This run uses the IHP SG13G2 PDK with a modified .lib file. The gates' delay, capacitance and power values were changed, so the results differ from those of the original IHP SG13G2. The other PDK files (.lef, .gds, wire RC) are unchanged.

### config.mk
export PLATFORM = ihp-sg13g2
export DESIGN_NAME = rv32i_multicycle_ctrl
export DESIGN_NICKNAME = d
export VERILOG_FILES = /design/src/rtl/rv32i_multicycle_ctrl.sv
export SDC_FILE = /design/constraint.sdc
export NUM_CORES = 1
export LEC_CHECK = 0
export BUFFER_PORTS_ARGS = -buffer_cell sg13g2_buf_2
export CORE_MARGIN = 20
export CORE_UTILIZATION = 49
export DETAILED_ROUTE_END_ITERATION = 12
export GPL_TIMING_DRIVEN = 0
export LIB_FILES = /design/modified/sg13g2_stdcell_typ_1p20V_25C.lib
export PLACE_DENSITY = 0.83
export SKIP_LAST_GASP = 1
export SLEW_MARGIN = 30
export SYNTH_ARGS = -nofsm -noshare
export SYNTH_HDL_FRONTEND = slang
export SYNTH_SLANG_ARGS = --single-unit
### constraint.sdc
create_clock -name clk -period 1.5 [get_ports clk]
set_input_delay 0.075 -clock clk [delete_from_list [all_inputs] [get_ports clk]]
set_output_delay 0.075 -clock clk [all_outputs]
set_load 0.005 [all_outputs]
### src/rtl/rv32i_multicycle_ctrl.sv
// rtl/rv32i_multicycle_ctrl.sv - multi-cycle RV32I control FSM with unified memory port and timeout trap
module rv32i_multicycle_ctrl #(
    parameter int MEM_TIMEOUT    = 16,
    parameter int CNT_W          = 32,
    parameter bit HALT_ON_EBREAK = 1'b1
) (
    input  logic             clk,
    input  logic             reset,
    input  logic [6:0]       opcode,
    input  logic [2:0]       funct3,
    input  logic             funct7_5,
    input  logic [11:0]      imm12,
    input  logic             branch_cond,
    input  logic             mem_ready,
    output logic             mem_req,
    output logic             mem_we,
    output logic             addr_sel,
    output logic             ir_write,
    output logic             pc_write,
    output logic             pc_src,
    output logic [1:0]       alu_a_sel,
    output logic [1:0]       alu_b_sel,
    output logic [1:0]       alu_mode,
    output logic             reg_write,
    output logic [1:0]       wb_sel,
    output logic             retire,
    output logic [CNT_W-1:0] instret,
    output logic             halted,
    output logic [1:0]       trap_cause,
    output logic [3:0]       state
);

    typedef enum logic [3:0] {
        S_FETCH    = 4'd0,  S_DECODE   = 4'd1,  S_EXEC_R  = 4'd2,  S_EXEC_I  = 4'd3,
        S_ALU_WB   = 4'd4,  S_MEM_ADDR = 4'd5,  S_MEM_READ = 4'd6, S_MEM_WB  = 4'd7,
        S_MEM_WRITE = 4'd8, S_BRANCH   = 4'd9,  S_JAL     = 4'd10, S_JALR    = 4'd11,
        S_LUI      = 4'd12, S_AUIPC    = 4'd13, S_HALT    = 4'd14, S_TRAP    = 4'd15
    } state_t;

    localparam logic [6:0] OP_R      = 7'h33;
    localparam logic [6:0] OP_I      = 7'h13;
    localparam logic [6:0] OP_LOAD   = 7'h03;
    localparam logic [6:0] OP_STORE  = 7'h23;
    localparam logic [6:0] OP_BRANCH = 7'h63;
    localparam logic [6:0] OP_JAL    = 7'h6F;
    localparam logic [6:0] OP_JALR   = 7'h67;
    localparam logic [6:0] OP_LUI    = 7'h37;
    localparam logic [6:0] OP_AUIPC  = 7'h17;
    localparam logic [6:0] OP_FENCE  = 7'h0F;
    localparam logic [6:0] OP_SYSTEM = 7'h73;

    localparam int WAIT_W = (MEM_TIMEOUT > 1) ? $clog2(MEM_TIMEOUT + 1) : 1;

    state_t            cur_state, nxt_state;
    logic [WAIT_W-1:0] wait_cnt;
    logic              req_state;
    logic              timed_out;
    logic              is_env;
    logic              unused_inputs;

    assign state         = cur_state;
    assign unused_inputs = funct7_5;

    assign req_state = (cur_state == S_FETCH) || (cur_state == S_MEM_READ) ||
                       (cur_state == S_MEM_WRITE);
    // A ready arriving on the limit cycle still completes the access.
    assign timed_out = (MEM_TIMEOUT != 0) && req_state && !mem_ready &&
                       (wait_cnt == WAIT_W'(MEM_TIMEOUT));
    assign is_env    = (opcode == OP_SYSTEM) && (funct3 == 3'd0) &&
                       ((imm12 == 12'd0) || (imm12 == 12'd1));

    always_ff @(posedge clk) begin
        if (reset) begin
            cur_state <= S_FETCH;
        end else begin
            cur_state <= nxt_state;
        end
    end

    always_comb begin
        nxt_state = cur_state;
        case (cur_state)
            S_FETCH: begin
                if (timed_out)      nxt_state = S_TRAP;
                else if (mem_ready) nxt_state = S_DECODE;
            end
            S_DECODE: begin
                case (opcode)
                    OP_R:                nxt_state = S_EXEC_R;
                    OP_I:                nxt_state = S_EXEC_I;
                    OP_LOAD, OP_STORE:   nxt_state = S_MEM_ADDR;
                    OP_BRANCH:           nxt_state = S_BRANCH;
                    OP_JAL:              nxt_state = S_JAL;
                    OP_JALR:             nxt_state = S_JALR;
                    OP_LUI:              nxt_state = S_LUI;
                    OP_AUIPC:            nxt_state = S_AUIPC;
                    OP_FENCE:            nxt_state = S_FETCH;
                    default: begin
                        if (is_env) nxt_state = HALT_ON_EBREAK ? S_HALT : S_FETCH;
                        else        nxt_state = S_TRAP;
                    end
                endcase
            end
            S_EXEC_R, S_EXEC_I:          nxt_state = S_ALU_WB;
            S_ALU_WB, S_MEM_WB:          nxt_state = S_FETCH;
            S_MEM_ADDR:                  nxt_state = opcode[5] ? S_MEM_WRITE : S_MEM_READ;
            S_MEM_READ: begin
                if (timed_out)      nxt_state = S_TRAP;
                else if (mem_ready) nxt_state = S_MEM_WB;
            end
            S_MEM_WRITE: begin
                if (timed_out)      nxt_state = S_TRAP;
                else if (mem_ready) nxt_state = S_FETCH;
            end
            S_BRANCH, S_LUI:             nxt_state = S_FETCH;
            S_JAL, S_JALR, S_AUIPC:      nxt_state = S_ALU_WB;
            default:                     nxt_state = cur_state;
        endcase
    end

    always_comb begin
        mem_req   = 1'b0;
        mem_we    = 1'b0;
        addr_sel  = 1'b0;
        ir_write  = 1'b0;
        pc_write  = 1'b0;
        pc_src    = 1'b0;
        alu_a_sel = 2'd0;
        alu_b_sel = 2'd0;
        alu_mode  = 2'd0;
        reg_write = 1'b0;
        wb_sel    = 2'd0;
        retire    = 1'b0;
        case (cur_state)
            S_FETCH: begin
                mem_req = 1'b1;
                if (mem_ready) begin
                    ir_write  = 1'b1;
                    pc_write  = 1'b1;
                    alu_b_sel = 2'd2;
                end
            end
            S_DECODE: begin
                alu_a_sel = 2'd1;
                alu_b_sel = 2'd1;
                retire    = (opcode == OP_FENCE) || (is_env && !HALT_ON_EBREAK);
            end
            S_EXEC_R: begin
                alu_a_sel = 2'd2;
                alu_mode  = 2'd2;
            end
            S_EXEC_I: begin
                alu_a_sel = 2'd2;
                alu_b_sel = 2'd1;
                alu_mode  = 2'd3;
            end
            S_ALU_WB: begin
                reg_write = 1'b1;
                retire    = 1'b1;
                // Jumps write the return address old PC + 4 computed here.
                if ((opcode == OP_JAL) || (opcode == OP_JALR)) begin
                    alu_a_sel = 2'd1;
                    alu_b_sel = 2'd2;
                end
            end
            S_MEM_ADDR: begin
                alu_a_sel = 2'd2;
                alu_b_sel = 2'd1;
            end
            S_MEM_READ: begin
                mem_req  = 1'b1;
                addr_sel = 1'b1;
            end
            S_MEM_WB: begin
                reg_write = 1'b1;
                wb_sel    = 2'd1;
                retire    = 1'b1;
            end
            S_MEM_WRITE: begin
                mem_req  = 1'b1;
                mem_we   = 1'b1;
                addr_sel = 1'b1;
                retire   = mem_ready;
            end
            S_BRANCH: begin
                alu_a_sel = 2'd2;
                alu_mode  = 2'd1;
                pc_write  = branch_cond;
                pc_src    = branch_cond;
                retire    = 1'b1;
            end
            S_JAL: begin
                alu_a_sel = 2'd1;
                alu_b_sel = 2'd1;
                pc_write  = 1'b1;
            end
            S_JALR: begin
                alu_a_sel = 2'd2;
                alu_b_sel = 2'd1;
                pc_write  = 1'b1;
            end
            S_LUI: begin
                reg_write = 1'b1;
                wb_sel    = 2'd2;
                retire    = 1'b1;
            end
            S_AUIPC: begin
                alu_a_sel = 2'd1;
                alu_b_sel = 2'd1;
            end
            default: ;
        endcase
    end

    always_ff @(posedge clk) begin
        if (reset) begin
            wait_cnt   <= '0;
            instret    <= '0;
            halted     <= 1'b0;
            trap_cause <= 2'd0;
        end else begin
            if (nxt_state != cur_state)
                wait_cnt <= '0;
            else if (req_state && !mem_ready)
                wait_cnt <= wait_cnt + WAIT_W'(1);
            if (retire)
                instret <= instret + CNT_W'(1);
            if (nxt_state == S_HALT)
                halted <= 1'b1;
            if ((cur_state != S_TRAP) && (nxt_state == S_TRAP))
                trap_cause <= timed_out ? 2'd2 : 2'd1;
        end
    end

endmodule

### ihp-sg13g2_excerpts/config.mk
# Some lines of ihp-sg13g2/config.mk
# A value set with ?= is a default, which the design's own settings replace.
export DONT_USE_CELLS += \
sg13g2_lgcp_1 \
sg13g2_sighold \
sg13g2_slgcp_1 \
sg13g2_dfrbp_2
export CORE_MARGIN ?= 17.5
export PLACE_DENSITY ?= 0.65
export MIN_ROUTING_LAYER    ?= Metal2
export MAX_ROUTING_LAYER    ?= Metal5
### ihp-sg13g2_excerpts/tech.lef
# Some lines of ihp-sg13g2/lef/sg13g2_tech.lef
LAYER Metal1
  TYPE ROUTING ;
  DIRECTION HORIZONTAL ;
  PITCH 0.42 ;
  WIDTH 0.16 ;
END Metal1
LAYER Metal2
  TYPE ROUTING ;
  DIRECTION VERTICAL ;
  PITCH 0.48 ;
  WIDTH 0.20 ;
END Metal2
LAYER Metal3
  TYPE ROUTING ;
  DIRECTION HORIZONTAL ;
  PITCH 0.42 ;
  WIDTH 0.20 ;
END Metal3
LAYER Metal4
  TYPE ROUTING ;
  DIRECTION VERTICAL ;
  PITCH 0.48 ;
  WIDTH 0.20 ;
END Metal4
LAYER Metal5
  TYPE ROUTING ;
  DIRECTION HORIZONTAL ;
  PITCH 0.42 ;
  WIDTH 0.20 ;
END Metal5
# Some lines of ihp-sg13g2/lef/sg13g2_stdcell.lef
SITE CoreSite
  CLASS CORE ;
  SIZE 0.48 BY 3.78 ;
END CoreSite
### ihp-sg13g2_excerpts/setRC.tcl
# Some lines of ihp-sg13g2/setRC.tcl
# kohm/um and pF/um, for estimates until the routed wires are extracted.
set_layer_rc -layer Metal2 -resistance 2.53519E-03 -capacitance 1.69121E-04
set_layer_rc -layer Metal3 -resistance 1.54329E-03 -capacitance 1.82832E-04
set_layer_rc -layer Metal4 -resistance 6.31424E-04 -capacitance 1.66454E-04
set_layer_rc -layer Metal5 -resistance 6.84051E-04 -capacitance 8.57431E-05
set_wire_rc -signal -resistance 2.07259E-03 -capacitance 1.73072E-04
set_wire_rc -clock -resistance 2.48603E-03 -capacitance 1.44812E-04
### ihp-sg13g2_excerpts/modified/cells.lib
/* modified .lib: these are not the original PDK's values */
/* Excerpt of the modified library that the flow read. It holds, for a selection of cell families,
   the type with the most total area after synthesis (run 1). It also covers part of the worst setup
   path after synthesis (run 1). Some of that path's arcs have their delay table, with only the
   index points near the path's slews and loads. Of an arc's conditions, only those that set its
   delay on the path are kept. The other tables are samples, cut to their first index points.
   Everything else is left out. */
/* /design/modified/sg13g2_stdcell_typ_1p20V_25C.lib (modified) */
library (sg13g2_stdcell_typ_1p20V_25C) {
  delay_model : table_lookup;
  capacitive_load_unit (1,pf);
  leakage_power_unit : "1pW";
  time_unit : "1ns";
  voltage_unit : "1V";
  input_threshold_pct_fall : 50;
  input_threshold_pct_rise : 50;
  nom_voltage : 1.2;
  output_threshold_pct_fall : 50;
  output_threshold_pct_rise : 50;
  slew_lower_threshold_pct_fall : 20;
  slew_lower_threshold_pct_rise : 20;
  slew_upper_threshold_pct_fall : 80;
  slew_upper_threshold_pct_rise : 80;
  power_lut_template (POWER_7x7ds1) {
    variable_1 : input_transition_time;
    variable_2 : total_output_net_capacitance;
  }
  lu_table_template (TIMING_DELAY_7x7ds1) {
    variable_1 : input_net_transition;
    variable_2 : total_output_net_capacitance;
  }
  power_lut_template (passive_POWER_7x1ds1) {
    variable_1 : input_transition_time;
  }
  cell (sg13g2_a21oi_1) {
    area : 9.072;
    cell_leakage_power : 165.992;
    pin (Y) {
      direction : "output";
      function : "!((A1*A2)+B1)";
      max_capacitance : 0.3;
    }
    pin (A1) {
      direction : "input";
      capacitance : 0.00319476;
    }
    pin (A2) {
      direction : "input";
      capacitance : 0.00323246;
    }
    pin (B1) {
      direction : "input";
      capacitance : 0.00305099;
    }
  }
  cell (sg13g2_a221oi_1) {
    area : 14.5152;
    pin (Y) {
      direction : "output";
      function : "!((A1*A2)+(B1*B2)+C1)";
      max_capacitance : 0.3;
      timing () {
        related_pin : "A2";
        timing_sense : negative_unate;
        timing_type : combinational;
        when : "(A1 * !B1 * !B2 * !C1)";
        cell_fall (TIMING_DELAY_7x7ds1) {
          index_1 ("0.0186, 0.0966, 0.174");
          index_2 ("0.001, 0.0234");
          values ( \
            "0.0540985, 0.152209", \
            "0.0866255, 0.188808", \
            "0.109833, 0.221553" \
          );
        }
      }
    }
    pin (A1) {
      direction : "input";
      capacitance : 0.00314454;
    }
    pin (A2) {
      direction : "input";
      capacitance : 0.00318262;
    }
    pin (B1) {
      direction : "input";
      capacitance : 0.0031;
    }
    pin (B2) {
      direction : "input";
      capacitance : 0.00320183;
    }
    pin (C1) {
      direction : "input";
      capacitance : 0.00302725;
    }
  }
  cell (sg13g2_and2_1) {
    area : 9.072;
    cell_leakage_power : 305.494;
    pin (X) {
      direction : "output";
      function : "(A*B)";
      max_capacitance : 0.3;
      timing () {
        related_pin : "A";
        timing_sense : positive_unate;
        timing_type : combinational;
        cell_rise (TIMING_DELAY_7x7ds1) {
          index_1 ("0.0186, 0.0966, 0.174");
          index_2 ("0.001, 0.0234");
          values ( \
            "0.0841978, 0.171554", \
            "0.125079, 0.213671", \
            "0.151906, 0.241548" \
          );
        }
      }
    }
    pin (A) {
      direction : "input";
      capacitance : 0.00241543;
    }
    pin (B) {
      direction : "input";
      capacitance : 0.00240931;
    }
  }
  cell (sg13g2_buf_1) {
    area : 7.2576;
    cell_leakage_power : 137.896;
    pin (X) {
      direction : "output";
      function : "A";
      max_capacitance : 0.3;
    }
    pin (A) {
      direction : "input";
      capacitance : 0.00264817;
    }
  }
  cell (sg13g2_buf_8) {
    area : 23.5872;
    pin (X) {
      direction : "output";
      function : "A";
      max_capacitance : 2.4;
      timing () {
        related_pin : "A";
        timing_sense : positive_unate;
        timing_type : combinational;
        cell_rise (TIMING_DELAY_7x7ds1) {
          index_1 ("0.0966, 0.174, 0.3294");
          index_2 ("0.001, 0.1872");
          values ( \
            "0.110541, 0.19788", \
            "0.139566, 0.229222", \
            "0.181536, 0.276459" \
          );
        }
      }
    }
    pin (A) {
      direction : "input";
      capacitance : 0.010022;
    }
  }
  cell (sg13g2_dfrbpq_1) {
    area : 48.9888;
    cell_leakage_power : 862.772;
    pin (Q) {
      direction : "output";
      function : "IQ";
      max_capacitance : 0.3;
      timing () {
        related_pin : "CLK";
        timing_sense : non_unate;
        timing_type : rising_edge;
        cell_fall (TIMING_DELAY_7x7ds1) {
          index_1 ("0.0186, 0.0966");
          index_2 ("0.001, 0.0234");
          values ( \
            "0.140399, 0.190297", \
            "0.174624, 0.224636" \
          );
        }
      }
    }
    pin (CLK) {
      direction : "input";
      capacitance : 0.00229883;
      internal_power () {
        rise_power (passive_POWER_7x1ds1) {
          index_1 ("0.0186, 0.0966, 0.174");
          values ( \
            "0.010384, 0.0100209, 0.0100457" \
          );
        }
      }
    }
    pin (D) {
      direction : "input";
      capacitance : 0.00117828;
    }
    pin (RESET_B) {
      direction : "input";
      capacitance : 0.00422193;
    }
    ff (IQ,IQN) {
      clear : "RESET_B'";
      clocked_on : "CLK";
      next_state : "D";
    }
  }
  cell (sg13g2_inv_1) {
    area : 5.4432;
    cell_leakage_power : 128.527;
    pin (Y) {
      direction : "output";
      function : "!(A)";
      max_capacitance : 0.3;
      timing () {
        related_pin : "A";
        timing_sense : negative_unate;
        timing_type : combinational;
        cell_rise (TIMING_DELAY_7x7ds1) {
          index_1 ("0.0186, 0.0966, 0.174");
          index_2 ("0.001, 0.0234, 0.039");
          values ( \
            "0.0185082, 0.0764072, 0.115323", \
            "0.0358501, 0.114641, 0.155108", \
            "0.0445134, 0.144927, 0.190113" \
          );
        }
      }
    }
    pin (A) {
      direction : "input";
      capacitance : 0.00298215;
    }
  }
  cell (sg13g2_mux2_1) {
    area : 18.144;
    cell_leakage_power : 613.384;
    pin (X) {
      direction : "output";
      function : "(!S*A0)+(S*A1)";
      max_capacitance : 0.3;
      timing () {
        related_pin : "A0";
        timing_sense : positive_unate;
        timing_type : combinational;
        cell_rise (TIMING_DELAY_7x7ds1) {
          index_1 ("0.0186, 0.0966, 0.174");
          index_2 ("0.001, 0.0234, 0.039");
          values ( \
            "0.0645429, 0.122237, 0.158501", \
            "0.0935559, 0.151521, 0.187865", \
            "0.113299, 0.171994, 0.208454" \
          );
        }
      }
    }
    pin (A0) {
      direction : "input";
      capacitance : 0.00330885;
    }
    pin (A1) {
      direction : "input";
      capacitance : 0.00343269;
    }
    pin (S) {
      direction : "input";
      capacitance : 0.00600987;
    }
  }
  cell (sg13g2_nand2_1) {
    area : 7.2576;
    cell_leakage_power : 105.619;
    pin (Y) {
      direction : "output";
      function : "!(A*B)";
      max_capacitance : 0.3;
    }
    pin (A) {
      direction : "input";
      capacitance : 0.00334768;
    }
    pin (B) {
      direction : "input";
      capacitance : 0.00345462;
    }
  }
  cell (sg13g2_nand2b_2) {
    area : 14.5152;
    pin (Y) {
      direction : "output";
      function : "!(!A_N*B)";
      max_capacitance : 0.6;
      timing () {
        related_pin : "A_N";
        timing_sense : positive_unate;
        timing_type : combinational;
        cell_fall (TIMING_DELAY_7x7ds1) {
          index_1 ("0.0186, 0.0966, 0.174");
          index_2 ("0.001, 0.0468, 0.078");
          values ( \
            "0.0833715, 0.186351, 0.252424", \
            "0.121163, 0.224365, 0.290523", \
            "0.147054, 0.251525, 0.317708" \
          );
        }
      }
    }
    pin (A_N) {
      direction : "input";
      capacitance : 0.00255163;
    }
    pin (B) {
      direction : "input";
      capacitance : 0.00651417;
    }
  }
  cell (sg13g2_nor2_1) {
    area : 7.2576;
    cell_leakage_power : 164.189;
    pin (Y) {
      direction : "output";
      function : "!(A+B)";
      max_capacitance : 0.3;
      internal_power () {
        related_pin : "B";
        rise_power (POWER_7x7ds1) {
          index_1 ("0.0186, 0.0966, 0.174");
          index_2 ("0.001, 0.0234, 0.039");
          values ( \
            "0.00201821, 0.00239569, 0.00239796", \
            "0.00194284, 0.00216684, 0.00219893", \
            "0.00208206, 0.00214686, 0.00216406" \
          );
        }
      }
    }
    pin (A) {
      direction : "input";
      capacitance : 0.00261498;
    }
    pin (B) {
      direction : "input";
      capacitance : 0.00251039;
    }
  }
  cell (sg13g2_nor4_2) {
    area : 21.7728;
    pin (Y) {
      direction : "output";
      function : "!(A+B+C+D)";
      max_capacitance : 0.6;
      timing () {
        related_pin : "B";
        timing_sense : negative_unate;
        timing_type : combinational;
        cell_rise (TIMING_DELAY_7x7ds1) {
          index_1 ("0.0966, 0.174");
          index_2 ("0.001, 0.0468");
          values ( \
            "0.122548, 0.379354", \
            "0.137904, 0.399102" \
          );
        }
      }
    }
    pin (A) {
      direction : "input";
      capacitance : 0.00495264;
    }
    pin (B) {
      direction : "input";
      capacitance : 0.00491676;
    }
    pin (C) {
      direction : "input";
      capacitance : 0.00487797;
    }
    pin (D) {
      direction : "input";
      capacitance : 0.00475921;
    }
  }
  cell (sg13g2_o21ai_1) {
    area : 9.072;
    cell_leakage_power : 286.206;
    pin (Y) {
      direction : "output";
      function : "!((A1+A2)*B1)";
      max_capacitance : 0.3;
      timing () {
        related_pin : "A2";
        timing_sense : negative_unate;
        timing_type : combinational;
        cell_rise (TIMING_DELAY_7x7ds1) {
          index_1 ("0.0186, 0.0966");
          index_2 ("0.001, 0.0234, 0.039");
          values ( \
            "0.0549748, 0.203382, 0.304312", \
            "0.0826236, 0.236872, 0.338133" \
          );
        }
      }
    }
    pin (A1) {
      direction : "input";
      capacitance : 0.00320297;
    }
    pin (A2) {
      direction : "input";
      capacitance : 0.00317357;
    }
    pin (B1) {
      direction : "input";
      capacitance : 0.00304915;
    }
  }
  cell (sg13g2_or2_1) {
    area : 9.072;
    cell_leakage_power : 279.195;
    pin (X) {
      direction : "output";
      function : "(A+B)";
      max_capacitance : 0.3;
      timing () {
        related_pin : "A";
        timing_sense : positive_unate;
        timing_type : combinational;
        cell_rise (TIMING_DELAY_7x7ds1) {
          index_1 ("0.0186, 0.0966");
          index_2 ("0.001, 0.0234");
          values ( \
            "0.054112, 0.117447", \
            "0.0897892, 0.153627" \
          );
        }
      }
    }
    pin (A) {
      direction : "input";
      capacitance : 0.0029625;
    }
    pin (B) {
      direction : "input";
      capacitance : 0.00275654;
    }
  }
  cell (sg13g2_tiehi) {
    area : 7.2576;
    cell_leakage_power : 92.3251;
    pin (L_HI) {
      direction : "output";
      function : "1";
    }
  }
  cell (sg13g2_xnor2_1) {
    area : 14.5152;
    cell_leakage_power : 451.859;
    pin (Y) {
      direction : "output";
      function : "!(A^B)";
      max_capacitance : 0.3;
      internal_power () {
        related_pin : "B";
        rise_power (POWER_7x7ds1) {
          index_1 ("0.0186, 0.0966");
          index_2 ("0.001, 0.0234");
          values ( \
            "0.00517053, 0.00514904", \
            "0.00495136, 0.00505383" \
          );
        }
      }
    }
    pin (A) {
      direction : "input";
      capacitance : 0.00500339;
    }
    pin (B) {
      direction : "input";
      capacitance : 0.0045286;
    }
  }
  cell (sg13g2_xor2_1) {
    area : 14.5152;
    pin (X) {
      direction : "output";
      function : "(A^B)";
      max_capacitance : 0.3;
      timing () {
        related_pin : "B";
        timing_sense : positive_unate;
        timing_type : combinational;
        when : "!A";
        cell_fall (TIMING_DELAY_7x7ds1) {
          index_1 ("0.0186, 0.0966");
          index_2 ("0.001, 0.0234");
          values ( \
            "0.0987767, 0.173089", \
            "0.136857, 0.212931" \
          );
        }
      }
    }
    pin (A) {
      direction : "input";
      capacitance : 0.00511329;
    }
    pin (B) {
      direction : "input";
      capacitance : 0.00457069;
    }
  }
}
# results with the modified .lib
### Word-level counts from Yosys, hierarchy flattened

Cells that the tools add are included.

* flip-flop bits (word level): 44
* latch bits: 0
* memory bits (writable): 0
* ROM bits: 0
* bits of input ports: 27
* output and inout bits: 55
* word-level logic and storage cells: 88
* memories kept: 0

* $add $sub $neg: 2
* $mul: 0
* divide/modulo/power cells: 0
* $lt $le $gt $ge: 0
* eq/ne operators: 30
* shift operators: 0
* muxes and demuxes: 27
* bitwise gates (word level): 0
* reduce and logical (&&, ||, !) cells: 24

Operators with widths (number)
* $pmux W4 S9: 1
* $add A32 B1 Y32 const B: 1
* $eq A4 B4 Y1 const B: 8
* $eq A7 B7 Y1 const B: 4
* $mux W4: 7
* $pmux W4 S7: 1
* $eq A7 B6 Y1 const B: 3
* $pmux W2 S3: 3
* $eq A4 B3 Y1 const B: 4
* $eq A7 B5 Y1 const B: 2
* $eq A12 B1 Y1 const B: 1
* $logic_not A12 Y1: 1
* $reduce_or A5 Y1: 2
* $mux W1: 9
* $reduce_or A3 Y1: 3
* $eq A4 B2 Y1 const B: 2
* $reduce_or A2 Y1: 4
* $eq A7 B2 Y1 const B: 1
* $eq A7 B4 Y1 const B: 1
* $mux W2: 3
* $pmux W1 S3: 2
* $reduce_or A6 Y1: 1
* $add A5 B1 Y5 const B: 1
* $eq A5 B5 Y1 const B: 1
* other kinds (10): 17

### Longest topological paths before layout

Gate-level depths: netlist (run 1).

* word-level depth: 9
* gate-level depth with buffers: 9
* mapped depth without buffers: 7

### Worst setup path after synthesis (run 1)

Ideal clock, no wire load.

* path kind: register to register
* start point: register cur_state[2] (netlist: state[2])
* end point: register instret[23]
* library setup time: 0.110 ns
* arrival time: 1.370 ns
* data required time: 1.390 ns
* slack: 0.020 ns
* cell stages (with the launch flop): 10
* buffers on the path: 2
* period minus slack after synthesis: 1.480 ns
* path through: dfrbpq_1 -> buf_8 -> nand2b_2 -> o21ai_1 -> a221oi_1 -> nor4_2 -> buf_8 -> nand4_1 -> xor2_1 -> nor2_1

* longest elaborated chain between the ends: 3
* elaborated cells on any way between the ends: 8
* classes of those cells: eq/ne (6); mux (1); reduce/logical (1)

RTL lines
* from (decl): RTL line 54 `state_t cur_state, nxt_state;`
* from (signal assigned): RTL line 76 `cur_state <= nxt_state;`
* $eq A4 B3 Y1 / $eq A4 B4 Y1 (equally long branches): RTL line 134 `case (cur_state)`
* $reduce_or A4 Y1 (no source line)
* $pmux W1 S3 (*): RTL line 134
* to (signal assigned): RTL line 227 `instret <= instret + CNT_W'(1);`
* to (decl): RTL line 27 `output logic [CNT_W-1:0] instret,`

Mark *: on every way between the ends. The rest lies on a longest branch, timed or not.
A chain may end at the register's enable or synchronous reset.

### Worst setup path after layout (run 1)

* start point: register cur_state[2] (netlist: state[2])
* end point: register instret[27]

Same word-level chain as after synthesis.

### The excerpt's cells in the synthesized netlist (run 1)

Cells by type
* dfrbpq_1: number 44, area 2155.5 um^2
* nor2_1: number 66, area 479.0 um^2
* xnor2_1: number 25, area 362.9 um^2
* xor2_1: number 15, area 217.7 um^2
* a21oi_1: number 18, area 163.3 um^2
* nand2_1: number 21, area 152.4 um^2
* o21ai_1: number 15, area 136.1 um^2
* inv_1: number 21, area 114.3 um^2
* a221oi_1: number 6, area 87.1 um^2
* and2_1: number 9, area 81.6 um^2
* buf_1: number 10, area 72.6 um^2
* mux2_1: number 4, area 72.6 um^2
* or2_1: number 6, area 54.4 um^2
* buf_8: number 2, area 47.2 um^2
* nor4_2: number 1, area 21.8 um^2
* nand2b_2: number 1, area 14.5 um^2
* tiehi: number 1, area 7.3 um^2
* other types (14): number 86, area 901.7 um^2
* total: number 351, area 5142.0 um^2

### Worst setup path after synthesis (run 1), arc by arc

Ideal clock, no wire load.

* path kind: register to register
* launch clock arrival: 0.0000 ns

Arcs
* dfrbpq_1: pins CLK to Q, edge in and out rise to fall, input slew 0.0000 ns, load capacitance 0.0148 pF, arc delay 0.1631 ns, output arrival 0.1631 ns
* buf_8: pins A to X, edge in and out fall to fall, input slew 0.0493 ns, load capacitance 0.0258 pF, arc delay 0.1020 ns, output arrival 0.2651 ns
* nand2b_2: pins A_N to Y, edge in and out fall to fall, input slew 0.0310 ns, load capacitance 0.0170 pF, arc delay 0.1254 ns, output arrival 0.3905 ns
* o21ai_1: pins A2 to Y, edge in and out fall to rise, input slew 0.0667 ns, load capacitance 0.0057 pF, arc delay 0.1039 ns, output arrival 0.4944 ns
* a221oi_1: pins A2 to Y, edge in and out rise to fall, input slew 0.0923 ns, load capacitance 0.0213 pF, arc delay 0.1773 ns, output arrival 0.6716 ns
* nor4_2: pins B to Y, edge in and out fall to rise, input slew 0.1654 ns, load capacitance 0.0174 pF, arc delay 0.2297 ns, output arrival 0.9013 ns
* buf_8: pins A to X, edge in and out rise to rise, input slew 0.1977 ns, load capacitance 0.0369 pF, arc delay 0.1634 ns, output arrival 1.0648 ns
* nand4_1: pins D to Y, edge in and out rise to fall, input slew 0.0467 ns, load capacitance 0.0045 pF, arc delay 0.1190 ns, output arrival 1.1838 ns
* xor2_1: pins B to X, edge in and out fall to fall, input slew 0.0946 ns, load capacitance 0.0024 pF, arc delay 0.1408 ns, output arrival 1.3246 ns
* nor2_1: pins B to Y, edge in and out fall to rise, input slew 0.0603 ns, load capacitance 0.0012 pF, arc delay 0.0453 ns, output arrival 1.3699 ns

* arrival time: 1.3699 ns
* data required time: 1.3900 ns
* slack: 0.0201 ns

# results with the modified .lib
==> results of run 1 <==
layout by cell type (no fill, tap or decap), types with 6 or more instances in the layout:
master and n:
buf_4 12, nor2_1 57, nor2_2 9, nor3_2 9
dfrbpq_2 8, xnor2_1 25, nand4_1 10, buf_2 84
and2_1 9, nand3_1 11, a221oi_1 6, o21ai_1 15
nor3_1 8, a21oi_1 16, dfrbpq_1 36, nor4_1 8
a21o_1 6, nand2b_1 7, buf_8 7, nor2b_1 8
xor2_1 15, tiehi 44, inv_1 20, nand2_1 21
buf_1 48, or2_1 6
state kept, by name (all words and copies together) (netlist names):
name        count
halted          1
wait_cnt        5
trap_cause      2
instret        32
state           4
per-layer routing:
metal | wire [µm] | vias up | part of all wire
Metal1 | - | 1539 | -
Metal2 | 6970 | 1367 | 0.55
Metal3 | 5000 | 111 | 0.40
Metal4 | 616 | 2 | 0.049
Metal5 | 18 | - | 0.0014
cell usage after synthesis:
cell type,number
nand2b_1,7
buf_8,2
and2_1,9
nand3_1,11
mux2_1,4
and3_1,2
a22oi_1,1
xnor2_1,25
buf_4,1
nor3_1,17
inv_1,21
dfrbpq_1,44
nor4_1,11
nand3b_1,4
nand4_1,10
nor4_2,1
nor2b_1,9
a21o_1,6
a221oi_1,6
o21ai_1,15
tiehi,1
nand2b_2,1
a21oi_1,18
or4_1,3
or2_1,6
buf_1,10
and4_1,3
nor2_1,66
xor2_1,15
buf_2,1
nand2_1,21
repair_timing:
item,CTS,global route
endpoints found under the setup margin,50,47
pin swaps,24,23
gates resized for setup,39,25
setup buffers,32,9
stage by stage:
| stage | area, µm² | hold slack (ns) | cells | total power, mW | TNS [ns] |
|---|---|---|---|---|---|
| finish | 7060 | 0.0542 | 534 | 3.43 | -1.58 |
| global route | 7060 | 0.0585 | 534 | 3.61 | -4.55 |
| CTS | 6890 | 0.0486 | 528 | 3.30 | -0.488 |
| detailed placement | 6270 | 0.266 | 486 | 2.66 | -12.91 |
| global placement | 6170 | 0.263 | 473 | 2.60 | -4.16 |
| floorplan | 5450 | 0.192 | 394 | 2.26 | 0 |
worst register-to-register path, delay by kind of cell (launching register included):
kind | cells | stage delay (ns)
AO/OA/AOI/OAI | 2 | 0.32
XOR/XNOR | 1 | 0.13
buffers and inverters | 2 | 0.27
flip-flops | 1 | 0.19
AND/OR/NAND/NOR | 4 | 0.60
power by group:
group | total (mW) | switching, mW | internal (mW)
Sequential | 1.63 | 0.0545 | 1.58
Combinational | 1.36 | 0.777 | 0.578
Clock | 0.444 | 0.247 | 0.197
Total | 3.43 | 1.08 | 2.35
kinds of logic after synthesis:
group | after synthesis | share of synthesized area
AOI/OAI and AO/OA | 46 | 0.0921
xor gates and xnor gates | 40 | 0.113
buffers and inverters | 35 | 0.0501
DFF | 44 | 0.419
muxes | 4 | 0.0141
other | 1 | 0.00141
and+or+nand+nor | 181 | 0.310
cell type report:
class                      instances  area [µm²]  area share
timing repair buffer             129        1270       0.180
tie                               44         319      0.0452
clock buffer                      13         160      0.0226
multi-input combinational        271        2870       0.406
sequential                        44        2170       0.307
inverter                          21         116      0.0164
buffer                            12         152      0.0216
how the worst max path moves through the flow:
stage               cells past startpoint     endpoint  slack [ns]
floorplan                               9  instret[23]        0.02
detailed placement                     11  instret[23]       -0.66
global route                           10  instret[23]       -0.18
global placement                        7  instret[31]       -0.25
finish                                  9  instret[27]       -0.11
CTS                                     9  instret[18]       -0.07
==> results.yml, run 1 <==
clock_tree:
  numCtsBuffers: 9
  clock-sinks: 44
  h-tree-depth: 3
  clk_path_buf_depth: 2
  clkLatencyLatePin_ns: 0.28
  cts.clk_slew.worst_paths_ns: 0.05
  cts_tree: "done"
  cts_hold_buf: 0
  cts-root-buf: "buf_4"
route:
  wl_per_cell_um: 23.6
  drtIter0Drc: 246
  drt_pass1_iterations: 4
  vias_per_cell: 5.65
  vias: 3019
  drc: 0
  wl_um: 12600
  postRouteAntennaNets: 0
worst_setup_path:
  critPathCaptureType: "flop"
  path_max_fanout: 8
  ff2ff_path_depth: 9
  reg2reg_from: "state[2]"
  reg2reg_slack_ns: -0.11
  path_buf_inv: 2
  cpPeakStageDelay_ns: 0.31
  cp.required_ns: 1.68
  regToRegEndpoint: "instret[27]"
  crit_slowest_cell: "or4_2"
  crit_type: "reg -> reg"
  cp-start-kind: "flop"
  path_delay_family: "simple AND/OR/NAND/NOR gates"
  cp.arrival_ns: 1.79
  crit_chain: "buf_16 -> nand2b_2 -> o21ai_1 -> a221oi_1 -> buf_2 -> or4_2 -> nor3_2 -> xnor2_1 -> nor2_1"
  startpoint: "state[2]"
cells_and_area:
  antenna_cells: 0
  post-route-util: 0.703
  syn_to_final_growth_pct: 37.3
  drive_above_1_share: 0.266
  fin_nets: 559
  n_fill_cell: 455
synth:
  yosysSeqAreaShare: 0.419
  synth.area.top_cells: "dfrbpq_1, nor2_1, xnor2_1"
  synthCells: 351
  synth.largest_area_cell: "dfrbpq_1"
  syn_area_um2: 5140
  yosys_register_bits: 44
  yosys_warnings: 1
  post-synth-top-area-fraction: 0.419
  syn_area_per_cell_um2: 14.6
  synthDistinctLibCells: 31
timing:
  worst_slew_pin_slew_ns: 0.301
  setup_viol: 33
  fin_skew_ns: 0.00942
  post-route-min-period_ns: 1.61
  fmax_mhz: 620
  rsz0062_at_grt: "yes"
  period_share: 1.08
  drv_fanout: 0
  max_slew_margin: 0.880
  setup_slack_ns: -0.113
  final_hold_viol_count: 0
  report.final.slew_viol_count: 0
place:
  io_buffers: 79
  hpwlAfterDp_um: 9190
  pre_cts_slack_ns: -0.663
  gp_congestion: 0.568
flow_run:
  max_cap_violations: 0
floorplan:
  die_w_um: 142
  initial_core_util: 0.512
  core_area_um2: 10000
  row_count: 26
  die-area_um2: 20300
  taps: 0
  die_h_um: 142
  io_pins: 82
global_route:
  grt_pass1_vias: 2994
  grtUsageTotal: 0.0841
  grt_overflow: 0
  metal2_usage: 0.230
  gr-usage-metal4: 0.00187
  grt.busiest_layer: "Metal2"
  antenna_found_initial: 0
  grt_max_degree: 9
  grt_pass1_wl_um: 19200
  metal3_usage: 0.119
hold_path:
  min-delay-start: "reset"
  min_to: "trap_cause[1]"
  whs_path_depth: 3
  min-delay-path-class: "in -> reg"
pwr:
  vdd_ir_drop_max_uv: 7180
  total_leakage_power_nw: 375
  power_density_nw_per_um2: 486
status:
  status: "complete, but fails checks"
  violations: "negative setup slack"
Note: power is estimated with default switching activity, not from simulation.
==> run 2: changes to the inputs <==
PLACE_DENSITY = 0.78   (was 0.83)
# results with the modified .lib
==> results.yml, run 2 (same netlist as run 1, synthesis figures left out) <==
status:
  status: "complete, but fails checks"
  violations: "negative setup slack"
place:
  io_buffers: 79
  hpwlAfterDp_um: 9140
  gp_congestion: 0.554
  pre_cts_slack_ns: -0.665
  placed_area_um2: 6270
  dpl.cell_count: 486
cells_and_area:
  n_fill_cell: 477
  post-route-util: 0.698
  final_common_cell: "buf_2"
  stdcell_area_um2: 7010
  antenna_cells: 0
  regMostFlops: "instret"
  fin_nets: 556
  largest_reg_flops: 32
  drive_above_1_share: 0.264
  mostFrequentLayoutCells: "buf_2, nor2_1, buf_1, tiehi, dfrbpq_1"
  finalNonFillerCells: 531
  syn_to_final_growth_pct: 36.4
global_route:
  grtUsageTotal: 0.0813
  grt_max_degree: 9
  antenna_found_initial: 0
  grt_pass1_wl_um: 18500
  grt_pass1_vias: 2899
  grt_overflow: 0
pwr:
  power_mw: 3.38
  p_clk_frac: 0.129
  swShare: 0.311
  total_leakage_power_nw: 369
  power_density_nw_per_um2: 482
  p_seq_frac: 0.483
  power_switching_mw: 1.05
  vdd_ir_drop_max_uv: 7510
  power.internal_mw: 2.33
  combPwrFrac: 0.388
worst_setup_path:
  cp.required_ns: 1.67
  crit_type: "reg -> reg"
  ff2ff_path_depth: 11
  critPathCaptureType: "flop"
  cp.arrival_ns: 1.80
  path_max_fanout: 6
  cp-start-kind: "flop"
route:
  vias_per_cell: 5.70
  vias: 3025
  drc: 0
  wl_per_cell_um: 23.5
  drtIter0Drc: 215
  drt_pass1_iterations: 4
  wl_um: 12500
  postRouteAntennaNets: 0
timing:
  worst_slew_pin_slew_ns: 0.286
  drv_fanout: 0
  post-route-min-period_ns: 1.64
  fmax_mhz: 610
  report.final.slew_viol_count: 0
  setup_viol: 35
  setup_slack_ns: -0.139
  fin_skew_ns: 0.00277
  rsz0062_at_grt: "yes"
  final_hold_viol_count: 0
  max_slew_margin: 0.886
  period_share: 1.09
hold_path:
  whs_path_depth: 3
  min-delay-path-class: "in -> reg"
flow_run:
  max_cap_violations: 0
floorplan:
  io_pins: 82
  core_area_um2: 10000
  die_h_um: 142
  die-area_um2: 20300
  taps: 0
  initial_core_util: 0.512
  die_w_um: 142
  row_count: 26
clock_tree:
  numCtsBuffers: 9
  cts.clk_slew.worst_paths_ns: 0.05
  clock-sinks: 44
  cts_tree: "done"
  cts_hold_buf: 0
  cts-root-buf: "buf_4"
  clkLatencyLatePin_ns: 0.27
  h-tree-depth: 3
  clk_path_buf_depth: 2
==> run 2: cell types whose count changed in the layout (fill, tap and decap cells not counted), moves of 2 or more <==
cell	change
buf_1	-4
nor2_1	+3
nor2_2	-3
buf_2	+2
dfrbpq_1	+2
dfrbpq_2	-2
==> run 2: timing repair <==
item | 4_1_cts | 5_1_grt
endpoints found under the setup margin | 49 | 45
setup buffers | 26 | 9
pin swaps | 24 | 13
resized for setup | 38 | 21
==> run 2: through the flow <==
stage	hold WS (ns)	setup TNS (ns)
floorplan	0.192	0
global placement	0.262	-4.60
detailed placement	0.258	-13.14
CTS	0.0690	-0.512
global route	0.0573	-5.75
finish	0.0743	-2.61
==> run 2: final timing paths <==
check | startpoint | end | slack [ns]
worst max-delay path | state[2] | instret[10] | -0.14
worst min-delay path | reset | trap_cause[1] | 0.07
worst max register to register | state[2] | instret[10] | -0.14
worst min register to register | halted | halted | 0.29
==> run 2: cell type report <==
cell class	instances	area [µm²]	share of cell area
Multi-Input combinational cell	271	2870	0.409
Buffer	12	154	0.0220
Clock buffer	13	160	0.0228
Timing Repair Buffer	126	1220	0.175
Inverter	21	118	0.0168
Sequential cell	44	2170	0.309
Tie cell	44	319	0.0455
==> run 2: layer usage <==
metal,global-route usage,wire [µm],vias to the layer above,part of all wire
Metal1,-,-,1539,-
Metal2,0.223,6790,1344,0.55
Metal3,0.116,4870,140,0.39
Metal4,0,776,2,0.062
Metal5,0,17,-,0.0014
==> run 2: worst max-delay path, stage by stage, from the launching register on <==
cell      delay, ns
dfrbpq_2       0.20
buf_16         0.10
nand2b_2       0.11
o21ai_1        0.15
a221oi_1       0.19
nor4_2         0.18
buf_8          0.15
buf_1          0.11
buf_8          0.10
nand2_1        0.06
xor2_1         0.13
nor2_1         0.05
==> run 2: power by group through the flow <==
stage	logic (mW)	clock network (mW)	registers (mW)
3_3_place_gp	0.971	0	1.64
3_5_place_dp	1.01	0	1.64
5_1_grt	1.43	0.495	1.63
6_report	1.31	0.437	1.63
4_1_cts	1.18	0.453	1.63
2_1_floorplan	0.637	0	1.63
==> run 3: changes to the inputs <==
CORE_UTILIZATION = 54   (was 49)
PLACE_DENSITY = 0.82   (was 0.78)
clock period = 1.57 ns   (was 1.5 ns; I/O delays follow)
# results with the modified .lib
==> results.yml, run 3 (same netlist as run 1, synthesis figures left out) <==
place:
  io_buffers: 79
  hpwlAfterDp_um: 8900
  placed_area_um2: 6270
  gp_congestion: 0.553
worst_setup_path:
  cp.arrival_ns: 1.78
  reg2reg_slack_ns: -0.03
  critPathCaptureType: "flop"
  crit_type: "reg -> reg"
  cp-endpoint: "state[2]"
  ff2ff_path_depth: 12
  regToRegEndpoint: "state[2]"
  cp.required_ns: 1.75
  path_max_fanout: 8
  cp-start-kind: "flop"
  startpoint: "state[1]"
  reg2reg_from: "state[1]"
timing:
  rsz0062_at_grt: "yes"
  max_slew_margin: 0.901
  setup_viol: 2
  report.final.slew_viol_count: 0
  post-route-min-period_ns: 1.60
  fin_skew_ns: 0.00316
  final_hold_viol_count: 0
  worst_slew_pin_slew_ns: 0.247
  setup_slack_ns: -0.0262
  fmax_mhz: 626
  period_share: 1.02
  drv_fanout: 0
route:
  drtIter0Drc: 290
  drt_pass1_iterations: 4
  wl_metal2_um: 6770
  metal4_length_um: 538
  wl_per_cell_um: 22.8
  vias_per_cell: 5.55
  postRouteAntennaNets: 0
  wl_um: 11900
  vias: 2905
  metal3_length_um: 4640
  drc: 0
  highest_layer: "Metal4"
flow_run:
  max_cap_violations: 0
clock_tree:
  clock-sinks: 44
  cts_hold_buf: 0
  numCtsBuffers: 9
  cts-root-buf: "buf_4"
  clkLatencyLatePin_ns: 0.29
  h-tree-depth: 3
  clk_path_buf_depth: 2
  cts.clk_slew.worst_paths_ns: 0.05
  cts_tree: "done"
cells_and_area:
  drive_above_1_share: 0.250
  mostFrequentLayoutCells: "buf_2, nor2_1, tiehi"
  fin_nets: 548
  n_fill_cell: 394
  largest_reg_flops: 32
  syn_to_final_growth_pct: 35.0
  post-route-util: 0.757
  final_common_cell: "buf_2"
  regMostFlops: "instret"
  antenna_cells: 0
  stdcell_area_um2: 6940
pwr:
  power_density_nw_per_um2: 468
  vdd_ir_drop_max_uv: 5700
  total_leakage_power_nw: 297
global_route:
  antenna_found_initial: 0
  grtUsageTotal: 0.0831
  grt_max_degree: 9
  grt_pass1_wl_um: 18000
  grt_overflow: 0
  grt_pass1_vias: 2780
status:
  violations: "negative setup slack"
  status: "complete, but fails checks"
floorplan:
  row_count: 25
  taps: 0
  core_area_um2: 9160
  initial_core_util: 0.561
  io_pins: 82
  die_h_um: 138
  die-area_um2: 18900
  die_w_um: 138
hold_path:
  whs_path_depth: 3
  min-delay-path-class: "in -> reg"
-- run 3: worst min path at each step --
stage,startpoint,end
5_1_grt,reset,trap_cause[1]
2_1_floorplan,reset,trap_cause[1]
6_report,reset,trap_cause[1]
3_5_place_dp,halted,halted
4_1_cts,reset,trap_cause[1]
3_3_place_gp,halted,halted
-- run 3: area by class of cell --
cell class	count	area (µm²)	share of cell area
buffer	12	138	0.0199
clock buffer	13	160	0.0230
inverter	21	116	0.0167
multi-input combinational	271	2850	0.411
sequential	44	2160	0.312
tie	44	319	0.0460
timing repair buffer	118	1190	0.172
-- run 3: timing repair --
action,CTS,global route
endpoints found under the setup margin,50,41
gates resized for setup,25,25
setup buffers,16,11
pin swaps,15,16
-- run 3: where the power goes --
group          switching, mW  internal, mW
Combinational          0.729         0.535
Clock                  0.234         0.188
Sequential            0.0539          1.51
-- run 3: through the flow --
stage / hold WS (ns) / power (mW) / instances / TNS (ns) / worst slack, ns
2_1_floorplan: 0.196 / 2.16 / 394 / 0 / 0.0901
3_3_place_gp: 0.263 / 2.49 / 473 / -2.41 / -0.165
3_5_place_dp: 0.272 / 2.54 / 486 / -11.89 / -0.631
4_1_cts: 0.0547 / 3.09 / 513 / 0 / 0.00570
5_1_grt: 0.0657 / 3.42 / 523 / -2.09 / -0.113
6_report: 0.0759 / 3.25 / 523 / -0.0292 / -0.0262
-- run 3: per-layer routing --
layer | vias to the layer above | GRT usage
Metal3 | 105 | 0.114
Metal2 | 1280 | 0.234
Metal1 | 1520 | -
Metal4 | 0 | 0
Metal5 | - | 0
-- run 3: worst max-delay path, cell delays in order (launching register included) --
cell and delay (ns):
dfrbpq_1 0.23, buf_2 0.16, buf_8 0.11, nor2_1 0.04, mux2_1 0.11, a21o_1 0.16
a221oi_1 0.14, buf_1 0.14, buf_1 0.09, buf_1 0.08, buf_1 0.09, buf_1 0.10
nor2_1 0.03
